## src/rtl/uart_host_driver.sv

```systemverilog
// uart_host_driver: host-side UART link to a DUT plus its reset sequencer.
// Frame: start, DataWidth data bits LSB first, optional even parity, one stop bit.
module uart_host_driver #(
  parameter int DataWidth   = 8,
  parameter int ClksPerBit  = 16,
  parameter int ResetCycles = 100,
  parameter int ParityEn    = 0
) (
  input  logic                 clk_i,
  input  logic                 reset_i,
  input  logic                 rst_req_i,
  output logic                 dut_reset_o,
  input  logic                 tx_valid_i,
  output logic                 tx_ready_o,
  input  logic [DataWidth-1:0] tx_data_i,
  output logic                 tx_o,
  input  logic                 rx_i,
  output logic                 rx_valid_o,
  input  logic                 rx_ready_i,
  output logic [DataWidth-1:0] rx_data_o,
  output logic                 rx_err_o
);
  localparam int CW = $clog2(ClksPerBit);
  localparam int BW = $clog2(DataWidth + 1);
  localparam int RW = $clog2(ResetCycles + 1);
  localparam logic [CW-1:0] CntLast = CW'(ClksPerBit - 1);
  localparam logic [CW-1:0] CntHalf = CW'(ClksPerBit / 2 - 1);
  localparam logic [BW-1:0] BitLast = BW'(DataWidth - 1);
  localparam logic [RW-1:0] RstLast = RW'(ResetCycles - 1);
  localparam logic Par = ParityEn != 0;
  typedef enum logic [2:0] {IDLE, START, DATA, PARITY, STOP} state_t;
  state_t tx_state, rx_state;
  logic [RW-1:0] rst_cnt;
  logic [CW-1:0] tx_cnt, rx_cnt;
  logic [BW-1:0] tx_bit, rx_bit;
  logic [DataWidth-1:0] tx_sh, rx_sh;
  logic tx_par, rx_perr, rx_s1, rx_s2, rx_q;
  always_ff @(posedge clk_i or posedge reset_i)
    if (reset_i) begin
      rst_cnt <= '0;
      dut_reset_o <= 1'b1;
    end else if (rst_req_i) begin
      rst_cnt <= '0;
      dut_reset_o <= 1'b1;
    end else if (dut_reset_o) begin
      rst_cnt <= rst_cnt == RstLast ? rst_cnt : rst_cnt + 1'b1;
      dut_reset_o <= rst_cnt != RstLast;
    end
  always_ff @(posedge clk_i or posedge reset_i)
    if (reset_i) begin
      tx_state <= IDLE;
      tx_cnt <= '0;
      tx_bit <= '0;
      tx_sh <= '0;
      tx_par <= 1'b0;
      tx_o <= 1'b1;
      tx_ready_o <= 1'b0;
    end else if (rst_req_i) begin
      tx_state <= IDLE;
      tx_cnt <= '0;
      tx_bit <= '0;
      tx_o <= 1'b1;
      tx_ready_o <= 1'b0;
    end else if (tx_state == IDLE) begin
      tx_ready_o <= !dut_reset_o && !(tx_valid_i && tx_ready_o);
      if (tx_valid_i && tx_ready_o) begin
        tx_state <= START;
        tx_o <= 1'b0;
        tx_cnt <= '0;
        tx_sh <= tx_data_i;
        tx_par <= ^tx_data_i;
      end
    end else if (tx_cnt != CntLast) begin
      tx_cnt <= tx_cnt + 1'b1;
    end else begin
      tx_cnt <= '0;
      case (tx_state)
        START: begin
          tx_state <= DATA;
          tx_bit <= '0;
          tx_o <= tx_sh[0];
          tx_sh <= tx_sh >> 1;
        end
        DATA:
          if (tx_bit == BitLast) begin
            tx_state <= Par ? PARITY : STOP;
            tx_o <= !Par || tx_par;
          end else begin
            tx_bit <= tx_bit + 1'b1;
            tx_o <= tx_sh[0];
            tx_sh <= tx_sh >> 1;
          end
        PARITY: begin
          tx_state <= STOP;
          tx_o <= 1'b1;
        end
        default: begin
          tx_state <= IDLE;
          tx_ready_o <= 1'b1;
        end
      endcase
    end
  always_ff @(posedge clk_i or posedge reset_i)
    if (reset_i) {rx_s1, rx_s2, rx_q} <= 3'b111;
    else {rx_s1, rx_s2, rx_q} <= {rx_i, rx_s1, rx_s2};
  // Start bit is checked at half a bit; later samples land one bit period apart.
  always_ff @(posedge clk_i or posedge reset_i)
    if (reset_i) begin
      rx_state <= IDLE;
      rx_cnt <= '0;
      rx_bit <= '0;
      rx_sh <= '0;
      rx_perr <= 1'b0;
      rx_valid_o <= 1'b0;
      rx_data_o <= '0;
      rx_err_o <= 1'b0;
    end else if (rst_req_i) begin
      rx_state <= IDLE;
      rx_cnt <= '0;
      rx_bit <= '0;
      rx_valid_o <= 1'b0;
      rx_err_o <= 1'b0;
    end else begin
      rx_err_o <= 1'b0;
      if (rx_valid_o && rx_ready_i) rx_valid_o <= 1'b0;
      case (rx_state)
        IDLE:
          if (!dut_reset_o && rx_q && !rx_s2) begin
            rx_state <= START;
            rx_cnt <= '0;
            rx_perr <= 1'b0;
          end
        START:
          if (rx_cnt != CntHalf) rx_cnt <= rx_cnt + 1'b1;
          else begin
            rx_cnt <= '0;
            rx_bit <= '0;
            rx_state <= rx_s2 ? IDLE : DATA;
          end
        default:
          if (rx_cnt != CntLast) rx_cnt <= rx_cnt + 1'b1;
          else begin
            rx_cnt <= '0;
            case (rx_state)
              DATA: begin
                rx_sh <= {rx_s2, rx_sh[DataWidth-1:1]};
                rx_bit <= rx_bit + 1'b1;
                if (rx_bit == BitLast) rx_state <= Par ? PARITY : STOP;
              end
              PARITY: begin
                rx_perr <= rx_s2 ^ (^rx_sh);
                rx_state <= STOP;
              end
              default: begin
                rx_state <= IDLE;
                if (!rx_s2 || rx_perr || (rx_valid_o && !rx_ready_i)) rx_err_o <= 1'b1;
                else begin
                  rx_valid_o <= 1'b1;
                  rx_data_o <= rx_sh;
                end
              end
            endcase
          end
      endcase
    end
endmodule
```

## config.mk

```make
export PLATFORM = ihp-sg13g2
export DESIGN_NAME = uart_host_driver
export DESIGN_NICKNAME = d
export VERILOG_FILES = /design/src/rtl/uart_host_driver.sv
export SDC_FILE = /design/constraint.sdc
export NUM_CORES = 1
export LEC_CHECK = 0
export ABC_AREA = 1
export CAP_MARGIN = 20
export CORE_UTILIZATION = 45
export CTS_CLUSTER_DIAMETER = 80
export DETAILED_ROUTE_END_ITERATION = 8
export DONT_BUFFER_PORTS = 1
export SYNTH_ARGS = -nofsm -noshare
export SYNTH_HDL_FRONTEND = slang
export SYNTH_SLANG_ARGS = --single-unit
```

## constraint.sdc

```tcl
create_clock -name clk_i -period 2.72 [get_ports clk_i]
set_input_delay 0.136 -clock clk_i [delete_from_list [all_inputs] [get_ports clk_i]]
set_output_delay 0.136 -clock clk_i [all_outputs]
set_load 0.1 [all_outputs]
```

# --- After elaboration in Yosys (flattened, before gate mapping) ---
# Index checks and enable logic that the tools add are counted.
# Widths: inputs -> output; s select.
op_classes:
  reduce_logical: 35
  add_sub_neg: 5
  eq_ne: 32
  n_mux: 68
  bitwise: 7
op_table:
  columns: ["cell", "count"]
  rows:
  - ["$mux 4", 16]
  - ["$mux 8", 4]
  - ["$mux 3", 10]
  - ["$mux 1", 25]
  - ["$pmux 4 s2", 3]
  - ["$mux 7", 3]
  - ["$add 4x1->4 const B", 4]
  - ["$pmux 8 s2", 1]
  - ["$reduce_and 4->1", 4]
  - ["$ne 3x3->1 const B", 5]
  - ["$reduce_and 5->1", 3]
  - ["$eq 3x2->1 const B", 4]
  - ["$ne 2x2->1 const B", 6]
  - ["$ne 4x4->1 const B", 3]
  - ["$pmux 3 s2", 2]
  - ["$pmux 3 s3", 1]
  - ["$reduce_bool 3->1", 3]
  - ["$eq 4x3->1 const B", 2]
  - ["$reduce_xor 8->1", 1]
  - ["$add 7x1->7 const B", 1]
  - ["$eq 7x7->1 const B", 1]
  - ["$ne 7x7->1 const B", 1]
  - ["$eq 3x1->1 const B", 2]
  - ["$logic_and 1x1->1", 6]
  - ["20 further kinds", 36]
word_totals:
  regBits: 62
  in_bits: 14
  out_inout_bits: 13
  elab_cells: 166

# --- Logic depth before layout (Yosys ltp) ---
# Gate-level depths: netlist of run 1.
depth:
  word_depth: 8
  depth_mapped: 10
  mapped_depth_nobuf: 10

# --- Least setup slack after synthesis of run 1 ---
# No wires, ideal clock.
synth_timing:
  kind: "reg2reg"
  from: "register tx_ready_o"
  to: "register tx_sh[7]"
  arrival_time_ns: 1.080
  slack_ns: 1.512
  stages_incl_launch_ff: 8
  required_ns: 2.592
  synth_period_minus_slack_ns: 1.208
  path_cell_list: "dfrbpq_1 -> nand2_1 -> nor2b_2 -> nor2_1 -> nand3_1 -> buf_2 -> buf_8 -> o21ai_1"
synth_via:
  elab_chain_cells: 3
synth_lines:
  columns: ["item", "line", "text"]
  rows:
  - ["start, declared", "14", "output logic tx_ready_o,"]
  - ["start signal, assigned", "65", "tx_ready_o <= !dut_reset_o && !(tx_valid_i && tx_ready_o);"]
  - ["$logic_and 1x1->1", "66", "if (tx_valid_i && tx_ready_o) begin"]
  - ["$ne 2x1->1 (no source line)", null, null]
  - ["$reduce_and 5->1 (no source line)", null, null]
  - ["end signal, assigned", "70", "tx_sh <= tx_data_i;"]
  - ["end signal, assigned", "82", "tx_sh <= tx_sh >> 1;"]
  - ["end signal, assigned", "91", "tx_sh <= tx_sh >> 1;"]
  - ["end, declared", "36", "logic [DataWidth-1:0] tx_sh, rx_sh;"]
# No other way between the ends.
# A chain may end at the register's enable or synchronous reset.

# --- Worst setup path after layout of run 1 ---
layout_timing:
  from: "register tx_ready_o"
  to: "register tx_sh[2]"
# The elaborated chain is that of the path after synthesis.

==> key figures, run 1 <==
Placed design
  – Setup slack at placement: 1184 ps
  – Post-DP HPWL: 5887 um
  – Placer Congestion: 0.4861
  – IO buf count: 0
  – Placed Area: 0.005581 sq mm

STA
  – Final worst path period need: between 1500 and 2000 ps
  – Fin crit share: 0.5556
  – Setup-failing EPs final: 0
  – Slew Viols, Final: 0
  – Slew Limit Headroom: 0.8104
  – Hold Violations, Final: 0
  – Max-fanout violation count: 1
  – Setup WS post-layout: 1209 ps
  – Worst slew pin tran: between 400 and 500 ps
  – Post-route setup TNS: 0 ps
  – Fmax: about 0.66 GHz
  – RSZ-0062 raised after global routing: no
  – Worst hold slack: 9.640 ps
  – Setup Skew: roughly 2.9 ps

Global routing
  – Metal2 Track Usage GR: 0.1318
  – Congestion Overflow GR: 0
  – Gr busiest metal: Metal2
  – Largest net degree at the start of global routing: 17
  – Routing usage on Metal4: 0
  – Initial antenna violation count: 0
  – Number of global-route vias before repair: 2366
  – Global-route wire length before repair: 13440 um
  – GRT Util Overall: 0.05595
  – Metal3 Usage GRT: 0.09594

Route
  – Vias per cell: 5.883
  – Via total after detailed routing: ~2400
  – # DRC: 0
  – Routed Antenna Nets: 0
  – DR iter-0 viols: 90
  – Final WL: 7983 um
  – Wire per inst: approximately 20 um
  – DR pass1 iterations: 4

Logic synthesis
  – Synth Register Bits: 62
  – Top-area cell type share of the netlist area: 0.5501
  – Yosys top cell by area: dfrbpq_1
  – Synth unique cells: 25
  – Simple logic cell fraction of the synthesized area: 0.2521
  – Post-synthesis mux area share: 0.003286
  – Synthesized instance count: between 300 and 400
  – Yosys warning count: 1
  – Synthesized area: 0.005521 sq mm
  – Syn Area/Cell: 15.34 sq um
  – Compound-cell area share of the yosys netlist: 0.1124
  – Dominant cells by area after synthesis: dfrbpq_1 55%, nand2_1 9.9%, o21ai_1 8.4%
  – Seq/Total Area, Yosys: 0.5501
  – Post-synthesis xor/xnor area fraction: 0.02366
  – Post-Syn Nets: 374
  – Largest family of logic cells by synthesized area: simple AND/OR/NAND/NOR gates

Layout
  – Share of layout cells above drive strength 1: 0.06750
  – Antenna Cells: 0
  – Fin nets: 414
  – Synth-to-Final Area Change: 11.17%
  – Finished Cell Area: 0.006138 sq mm

Setup path
  – Worst Setup Start Kind: register
  – R2R setup slack: approximately 1200 ps
  – Arr. time, crit path: about 1700 ps
  – Largest stage delay on the critical path: 470 ps
  – Critical path's slowest cell: dfrbpq_1
  – WS Path Type: register to register
  – CP endpoint kind: register
  – Crit-path cells: nand2_1 > nor2b_2 > nor2_1 > nand3_1 > buf_1 > buf_1 > o21ai_1
  – FF-to-FF End: tx_sh[2]$_DFFE_PP0P_
  – CP max FO: 8
  – Critical Path RT: 2920 ps
  – Reg2reg start: tx_ready_o$_DFFE_PP0P_
  – R2R depth: 7
  – Worst path most repeated cell: buf_1

Run status
  – Status: finished with violations
  – Failing checks: max-fanout violations

Floorplanning
  – Tap Cells: 0
  – Die outline height: 145.8 um
  – Core Region: 0.01168 sq mm
  – Starting density of the core: 0.4725
  – Die area: about 0.021 sq mm
  – Die W: 145.8 um
  – Io pins: 27
  – Std cell rows: 28

Worst hold path
  – Critical hold path startpoint: tx_valid_i
  – Worst Hold Depth: 3
  – Worst hold endpoint: tx_ready_o$_DFFE_PP0P_
  – Worst hold path class: primary input to register

Job
  – Max Cap Violations: 0

Clock tree
  – Worst skew pair latency: 330 ps
  – Post-CTS Setup Inserts: 0
  – H-tree depth: 4
  – Max Root-Sink Buffers: 2
  – Reg clk slew, reported paths: around 30 ps
  – CTS Sinks: 62
  – Clock tree root driver cell: buf_4
  – CTS buffer count: 17
  – TritonCTS clock tree: built

Power and ir drop
  – PwrDens: 426.5 mW/mm^2
  – LEAKAGE: 379.4 nW
  – Worst vdd ir: between 0.006 and 0.007 V
  – Pwr Total: 2.618 mW
[synthesized netlist by cell type]
cell type / instances
mux2_1: 1
nand3b_1: 5
nand3_1: 23
inv_2: 1
buf_2: 2
nor2b_1: 4
xor2_1: 3
nor3_1: 10
nor2_1: 23
buf_8: 1
nor3_2: 3
buf_1: 4
o21ai_1: 51
dfrbpq_1: 62
nor2b_2: 1
inv_1: 45
and2_1: 3
nand2_2: 4
nor4_1: 1
nand2_1: 75
xnor2_1: 6
nand2b_1: 14
a21oi_1: 16
nor2_2: 1
a21o_1: 1
[worst max path at each step]
stage                           start               endpoint  slack (ps)
2_1_floorplan                 reset_i  dut_reset_o$_DFF_PP1_        1290
3_5_place_dp   tx_ready_o$_DFFE_PP0P_   tx_sh[2]$_DFFE_PP0P_        1180
5_1_grt        tx_ready_o$_DFFE_PP0P_   tx_sh[2]$_DFFE_PP0P_        1050
3_3_place_gp   tx_ready_o$_DFFE_PP0P_   tx_sh[2]$_DFFE_PP0P_        1240
4_1_cts        tx_ready_o$_DFFE_PP0P_   tx_sh[2]$_DFFE_PP0P_        1170
6_report       tx_ready_o$_DFFE_PP0P_   tx_sh[2]$_DFFE_PP0P_        1210
[placed cells by master, fill, tap and decap left out]
| cell | instances |
|---|---|
| nor3_2 | 3 |
| inv_2 | 1 |
| buf_4 | 1 |
| and2_1 | 3 |
| a21o_1 | 1 |
| dfrbpq_1 | 62 |
| dlygate4sd3_1 | 9 |
| buf_8 | 16 |
| nand3_1 | 23 |
| buf_1 | 19 |
| nor3_1 | 10 |
| nand2b_1 | 14 |
| nand2_2 | 4 |
| xnor2_1 | 6 |
| mux2_1 | 1 |
| nand2_1 | 75 |
| nand3b_1 | 5 |
| nor4_1 | 1 |
| a21oi_1 | 16 |
| nor2_1 | 23 |
| nor2b_2 | 1 |
| nor2b_1 | 4 |
| nor2_2 | 1 |
| o21ai_1 | 51 |
| inv_1 | 47 |
| xor2_1 | 3 |
[where the power goes]
| group | internal (mW) | switching (mW) |
|---|---|---|
| registers | 1.41 | 0.101 |
| clock network | 0.444 | 0.247 |
| logic | 0.142 | 0.269 |
| total | 2.00 | 0.617 |
[kinds of logic after synthesis]
kind of cell,count (synthesis)
flops,62
simple gates,167
compound gates,68
xor+xnor,9
buf+inv,53
mux,1
[metal layers]
layer   vias up  wire length, um
Metal4        0              101
Metal1     1294                -
Metal2     1028             4214
Metal3       31             3667
Metal5        -                0
[state kept, by name, summed over array words and instances, names as in the netlist, 3 cells and up]
| name | flops |
|---|---|
| rx_data_o | 8 |
| rx_sh | 8 |
| tx_sh | 8 |
| rst_cnt | 7 |
| rx_bit | 4 |
| rx_cnt | 4 |
| tx_bit | 4 |
| tx_cnt | 4 |
| rx_state | 3 |
| tx_state | 3 |
[metrics by stage]
stage / utilization / cells
global route: 0.5253 / 400
detailed placement: 0.4776 / 371
global placement: 0.4776 / 371
finish: 0.5253 / 400
floorplan: - / 360
CTS: 0.5219 / 397
[final cells by class]
| cell class | count | area (sq um) |
|---|---|---|
| clock buffer | 17 | 391.9 |
| clock inverter | 2 | 10.89 |
| fill | 658 | 5547 |
| inverter | 46 | 252.2 |
| multi-input combinational | 245 | 2161 |
| sequential | 62 | 3037 |
| timing repair buffer | 28 | 284.9 |
[critical path, delay by kind of cell, from the launching register on]
kind | cells | cell delay, ps
flops | 1 | 470
compound gates | 1 | 110
simple gates | 4 | 480
buf+inv | 2 | 320
[what timing repair did]
action,in CTS,in global routing
hold endpoints to repair,19,2
gates resized for setup,0,0
hold buffers,7,2
(Power assumes the default switching activity.)
==> run 2, diff against run 1 <==
Clock period 2.72 ns to 1.5 ns, I/O delays scaled along.
==> run 2 against run 1 <==
Effect of this change:
- the flow still finishes with violations (max-fanout violations)
- total power rose by 83%
- critical path depth rose by 1
- first-iteration DRC count rose by 10%
- non-clock buffer count rose by 16
- critical path type is now primary input to register
- critical endpoint is now tx_state[0]$_DFFE_PP0P_
==> key figures, run 2 (same netlist as run 1, synthesis figures left out) <==
STA
  – Hold Violations, Final: 0
  – Final worst path period need: 1354 ps
  – Setup-failing EPs final: 0
  – Worst slew pin tran: 435.3 ps
  – Max-fanout violation count: 1
  – Post-route setup TNS: 0 ps
  – Setup Skew: approximately 2.9 ps
  – Fin crit share: 0.9026
  – Slew Viols, Final: 0
  – Fmax: 0.7386 GHz
  – RSZ-0062 raised after global routing: no
  – Slew Limit Headroom: 0.8264

Global routing
  – Number of global-route vias before repair: between 2000 and 2500
  – Largest net degree at the start of global routing: 17
  – Global-route wire length before repair: 13750 um
  – GRT Util Overall: 0.05755
  – Congestion Overflow GR: 0
  – Initial antenna violation count: 0

Setup path
  – Crit-path cells: dlygate4sd3_1 > buf_1 > buf_1 > inv_1 > buf_1 > nand2_2 > nand3_1 > o21ai_1
  – CP top delay family: buffers and inverters
  – Critical Path RT: approximately 1700 ps
  – CP endpoint kind: register
  – Critical path's slowest cell: dlygate4sd3_1
  – WS Path Type: primary input to register
  – Largest stage delay on the critical path: 340 ps
  – Arr. time, crit path: 1550 ps
  – Worst Setup Start Kind: primary input
  – Worst path most repeated cell: buf_1
  – CP max FO: 8
  – Bufs and invs on worst path: 5

Clock tree
  – Worst skew pair latency: 330 ps
  – CTS Sinks: 62
  – TritonCTS clock tree: built
  – CTS buffer count: 17
  – Reg clk slew, reported paths: 30 ps
  – Max Root-Sink Buffers: 2
  – Post-CTS Setup Inserts: 0
  – H-tree depth: 4
  – Clock tree root driver cell: buf_4

Floorplanning
  – Starting density of the core: 0.4725
  – Core Region: 0.01168 sq mm
  – Die outline height: 145.8 um
  – Std cell rows: 28
  – Die W: 145.8 um
  – Die area: 0.02125 sq mm
  – Io pins: 27
  – Tap Cells: 0

Layout
  – Synth-to-Final Area Change: 13.80%
  – Commonest non-fill, non-tap cells in the layout: 75 x nand2_1, 62 x dfrbpq_1, 51 x o21ai_1
  – Share of layout cells above drive strength 1: 0.06731
  – Final cell count without fillers: 416
  – Regs by FF count: rx_data_o (8), rx_sh (8), tx_sh (8)
  – Fin nets: 430
  – Commonest non-fill, non-tap cell in the layout: nand2_1
  – Filler cells: around 640
  – Antenna Cells: 0

Placed design
  – Placer Congestion: 0.4975
  – IO buf count: 0
  – Post-DP HPWL: about 6200 um
  – DP Cell Count: 383

Route
  – Routed Antenna Nets: 0
  – Metal2 wire length: 4542 um
  – Final WL: between 8000 and 9000 um
  – DR pass1 iterations: 4
  – Wire per inst: 19.94 um
  – Vias per cell: 5.781
  – DR top layer: Metal5
  – Via total after detailed routing: between 2000 and 2500
  – DR iter-0 viols: 99
  – Metal4 wire len: 93 um
  – # DRC: 0
  – Routed wl Metal3: 3648 um

Job
  – Max Cap Violations: 0

Power and ir drop
  – Worst vdd ir: 0.006956 V
  – PwrDens: between 700 and 800 mW/mm^2
  – LEAKAGE: ~370 nW

Run status
  – Failing checks: max-fanout violations
  – Status: finished with violations

Worst hold path
  – Worst hold path class: primary input to register
-- run 2: cell count changes in the layout (fill, tap and decap cells not counted) --
cell and change:
dlygate4sd3_1 +3, buf_2 +1, buf_1 +12
-- run 2: worst paths after layout --
kind / cells after the start / from / endpoint / slack (ps)
min in group asynchronous: 2 / reset_i / tx_bit[2]$_DFFE_PP0P_ / 80
setup / recovery: 8 / rst_req_i / tx_state[0]$_DFFE_PP0P_ / 150
hold / removal: 3 / rx_ready_i / rx_err_o$_DFF_PP0_ / 20
hold reg to reg: 0 / rx_s1$_DFF_PP1_ / rx_s2$_DFF_PP1_ / 200
setup reg to reg: 7 / rx_cnt[0]$_DFFE_PP0P_ / rx_valid_o$_DFF_PP0_ / 200
max in group asynchronous: 3 / reset_i / rst_cnt[5]$_DFFE_PP0P_ / 1110
-- run 2: final cells by class --
cell class	instances	area (sq um)	share of cell area
clock buffer	17	391.9	0.06237
clock inverter	2	10.89	0.001733
inverter	46	252.2	0.04014
multi-input combinational	245	2161	0.3439
sequential	62	3037	0.4834
timing repair buffer	44	430.0	0.06844
-- run 2: power breakdown --
group	switching [mW]	total (mW)	internal, mW
clock network	0.448	1.25	0.806
registers	0.109	2.67	2.56
logic	0.581	0.854	0.272
total	1.14	4.78	3.64
-- run 2: timing repair --
action,4_1_cts,5_1_grt
hold endpoints to repair,36,0
hold buffers,12,0
gates resized for setup,0,0
-- run 2: worst min-delay path, cell delays in order --
cell and delay, ps:
nor2b_1 70, nor3_1 70, nor2b_1 70
-- run 2: stage by stage --
stage | power [mW] | worst slack [ps] | instance area (sq um) | utilization | hold WS (ps)
6_report | 4.782 | 146.2 | 6283 | 0.5377 | 21.05
5_1_grt | 5.013 | 40.80 | 6283 | 0.5377 | 23.16
4_1_cts | 4.816 | 188.9 | 6269 | 0.5365 | 10.24
3_5_place_dp | 3.527 | 250.6 | 5670 | 0.4852 | 129.5
3_3_place_gp | 3.500 | 316.8 | 5670 | 0.4852 | 129.0
2_1_floorplan | 3.368 | 129.6 | 5521 | - | 125.8
-- run 2: layer usage --
metal / GRT usage / vias up
Metal5: 0 / -
Metal1: - / 1330
Metal3: 0.09249 / 24
Metal4: 0 / 2
Metal2: 0.1437 / 1049
==> run 3, diff against run 2 <==
Settings changed: ABC_AREA 1 to not set, CAP_MARGIN 20 to not set.
==> run 3 against run 2 <==
Effect of this change:
- the flow still finishes with violations (max-fanout violations)
- total power shrank 18%
- fmax is 3.5% lower
- clock power is essentially flat
- register-to-register slack about the same
- critical path type unchanged
- critical endpoint is now rx_sh[0]$_DFFE_PP0P_
==> key figures, run 3 <==
Power and ir drop
  – Pwr Total: 3.941 mW
  – Worst vdd ir: 0.003628 V
  – LEAKAGE: 370.7 nW
  – PwrDens: ~630 mW/mm^2

Route
  – Wire per inst: 22.84 um
  – Vias per cell: 6.118
  – Routed Antenna Nets: 0
  – Final WL: 7904 um
  – # DRC: 0
  – DR pass1 iterations: 4
  – DR iter-0 viols: slightly above 90
  – Via total after detailed routing: 2117

Run status
  – Failing checks: max-fanout violations
  – Status: finished with violations

Global routing
  – Initial antenna violation count: 0
  – GRT Util Overall: 0.05342
  – Largest net degree at the start of global routing: 30
  – Global-route wire length before repair: 12860 um
  – Number of global-route vias before repair: 2244
  – Congestion Overflow GR: 0

Setup path
  – CP Depth: 8
  – R2R setup slack: 210 ps
  – Worst Setup Start Kind: primary input
  – Origin of the worst setup path: rst_req_i
  – Largest stage delay on the critical path: 420 ps
  – CP top delay family: buffers and inverters
  – Worst path most repeated cell: buf_1
  – Bufs and invs on worst path: 5
  – Critical Path RT: 1710 ps
  – CP max FO: 8
  – R2R depth: 6
  – CP endpoint kind: register
  – Critical path's slowest cell: dlygate4sd3_1
  – WS Path Type: primary input to register
  – Crit-path cells: dlygate4sd3_1 > buf_1 > buf_1 > buf_1 > nor3_1 > nand2b_2 > buf_2 > mux2_1
  – FF-to-FF End: tx_sh[5]$_DFFE_PP0P_
  – Reg2reg start: tx_bit[0]$_DFFE_PP0P_
  – CP endpoint: rx_sh[0]$_DFFE_PP0P_
  – Arr. time, crit path: 1620 ps

Clock tree
  – CTS buffer count: 17
  – H-tree depth: 4
  – CTS Sinks: 62
  – Worst skew pair latency: 330 ps
  – Clock tree root driver cell: buf_4
  – TritonCTS clock tree: built
  – Post-CTS Setup Inserts: 0
  – Reg clk slew, reported paths: 30 ps
  – Max Root-Sink Buffers: 2

STA
  – Setup-failing EPs final: 0
  – Slew Viols, Final: 0
  – Fmax: around 0.7 GHz
  – Fin crit share: 0.9358
  – Post-route setup TNS: 0 ps
  – Max-fanout violation count: 1
  – RSZ-0062 raised after global routing: no
  – Hold Violations, Final: 0
  – Slew Limit Headroom: 0.8139
  – Worst slew pin tran: 466.7 ps
  – Worst hold slack: 26.75 ps
  – Setup Skew: roughly 6.5 ps
  – Final worst path period need: about 1400 ps
  – Setup WS post-layout: 96.36 ps

Job
  – Max Cap Violations: 0

Layout
  – Share of layout cells above drive strength 1: 0.07225
  – Antenna Cells: 0
  – Final core utilization: 0.5373
  – Synth-to-Final Area Change: 14.07%
  – Commonest non-fill, non-tap cells in the layout: 62 x dfrbpq_1, 31 x buf_1, 30 x nor2_1, 30 x mux2_1, 24 x o21ai_1
  – Fin nets: 360
  – Commonest non-fill, non-tap cell in the layout: dfrbpq_1
  – Regs by FF count: rx_data_o (8), rx_sh (8), tx_sh (8)

Logic synthesis
  – Yosys warning count: 1
  – Syn Area/Cell: 18.88 sq um
  – Main synth FF type: dfrbpq_1
  – Synth Register Bits: 62
  – Yosys top cell by area: dfrbpq_1
  – Post-Syn Nets: 303
  – Top-area cell type share of the netlist area: 0.5567
  – Synthesized area: 0.005456 sq mm
  – Most numerous cell in the Yosys netlist: dfrbpq_1
  – Synth cell count leaders: 62 x dfrbpq_1, 30 x mux2_1, 30 x nor2_1
  – Synth unique cells: 30
  – Dominant cells by area after synthesis: dfrbpq_1 56%, mux2_1 10%, nor2_1 4.0%
  – Synthesized instance count: 289
  – Seq/Total Area, Yosys: 0.5567

Floorplanning
  – Io pins: 27
  – Tap Cells: 0
  – Starting density of the core: 0.4710
  – Die outline height: 145.1 um
  – Std cell rows: 28
  – Die area: roughly 0.021 sq mm
  – Core Region: roughly 0.012 sq mm
  – Die W: 145.1 um

Placed design
  – IO buf count: 0
  – Setup slack at placement: 228.0 ps
  – Placer Congestion: 0.4573
  – Post-DP HPWL: around 5500 um

Worst hold path
  – Worst hold path class: primary input to asynchronous set/reset pin
-- run 3: cell count changes in the layout (fill, tap and decap cells not counted), sizes merged, moves of 5 or more --
cell,before,now
nand2,79,16
inv,48,16
mux2,1,30
o21ai,51,24
nand3,23,12
nand2b,14,6
nand4,0,6
nor2,24,30
xor2,3,9
a21o,1,6
-- run 3: power breakdown --
| part | internal [mW] | switching (mW) |
|---|---|---|
| registers | 2.40 | 0.0507 |
| clock network | 0.805 | 0.447 |
| logic | 0.129 | 0.106 |
-- run 3: repair_timing --
action / in CTS / in global routing
resized for setup: 0 / 1
hold buffers: 13 / 0
endpoints found under the setup margin: 0 / 7
hold endpoints to repair: 45 / 0
-- run 3: per-stage QoR --
| step | instance area [sq um] | instances |
|---|---|---|
| final | 6223 | 346 |
| after floorplan | 5456 | 289 |
| after CTS | 6185 | 341 |
| after detailed placement | 5570 | 309 |
| after global placement | 5570 | 309 |
| after global routing | 6223 | 346 |
-- run 3: per-layer routing --
layer	global-route usage	vias to the layer above	wire length, um	part of all wire
Metal1	-	1160	-	-
Metal2	0.1332	934	4339	0.55
Metal4	0	0	105	0.013
Metal5	0	-	0	0
Metal3	0.08609	23	3458	0.44
-- run 3: final cells by class --
cell class / count / area [sq um]
Clock buffer: 17 / 391.9
Clock inverter: 2 / 10.89
Fill cell: 633 / 5360
Multi-Input combinational cell: 204 / 2243
Timing Repair Buffer: 47 / 464.5
Sequential cell: 62 / 3037
Inverter: 14 / 76.20
-- run 3: cells by family after synthesis --
logic type      count (synthesis)  share of synthesized area
simple gates                  109                     0.1799
flops                          62                     0.5567
compound gates                 47                    0.08345
mux                            30                    0.09977
buf+inv                        23                    0.03226
xor+xnor                       18                    0.04789
-- run 3: worst min-delay path by stage --
stage | start | endpoint | slack (ps)
after floorplan | rx_i | rx_s1$_DFF_PP1_ | 130
after global placement | rx_i | rx_s1$_DFF_PP1_ | 130
after global routing | reset_i | tx_ready_o$_DFFE_PP0P_ | 30
after CTS | rst_req_i | rx_state[2]$_DFFE_PP0P_ | 20
final | reset_i | tx_ready_o$_DFFE_PP0P_ | 30
after detailed placement | rx_i | rx_s1$_DFF_PP1_ | 130
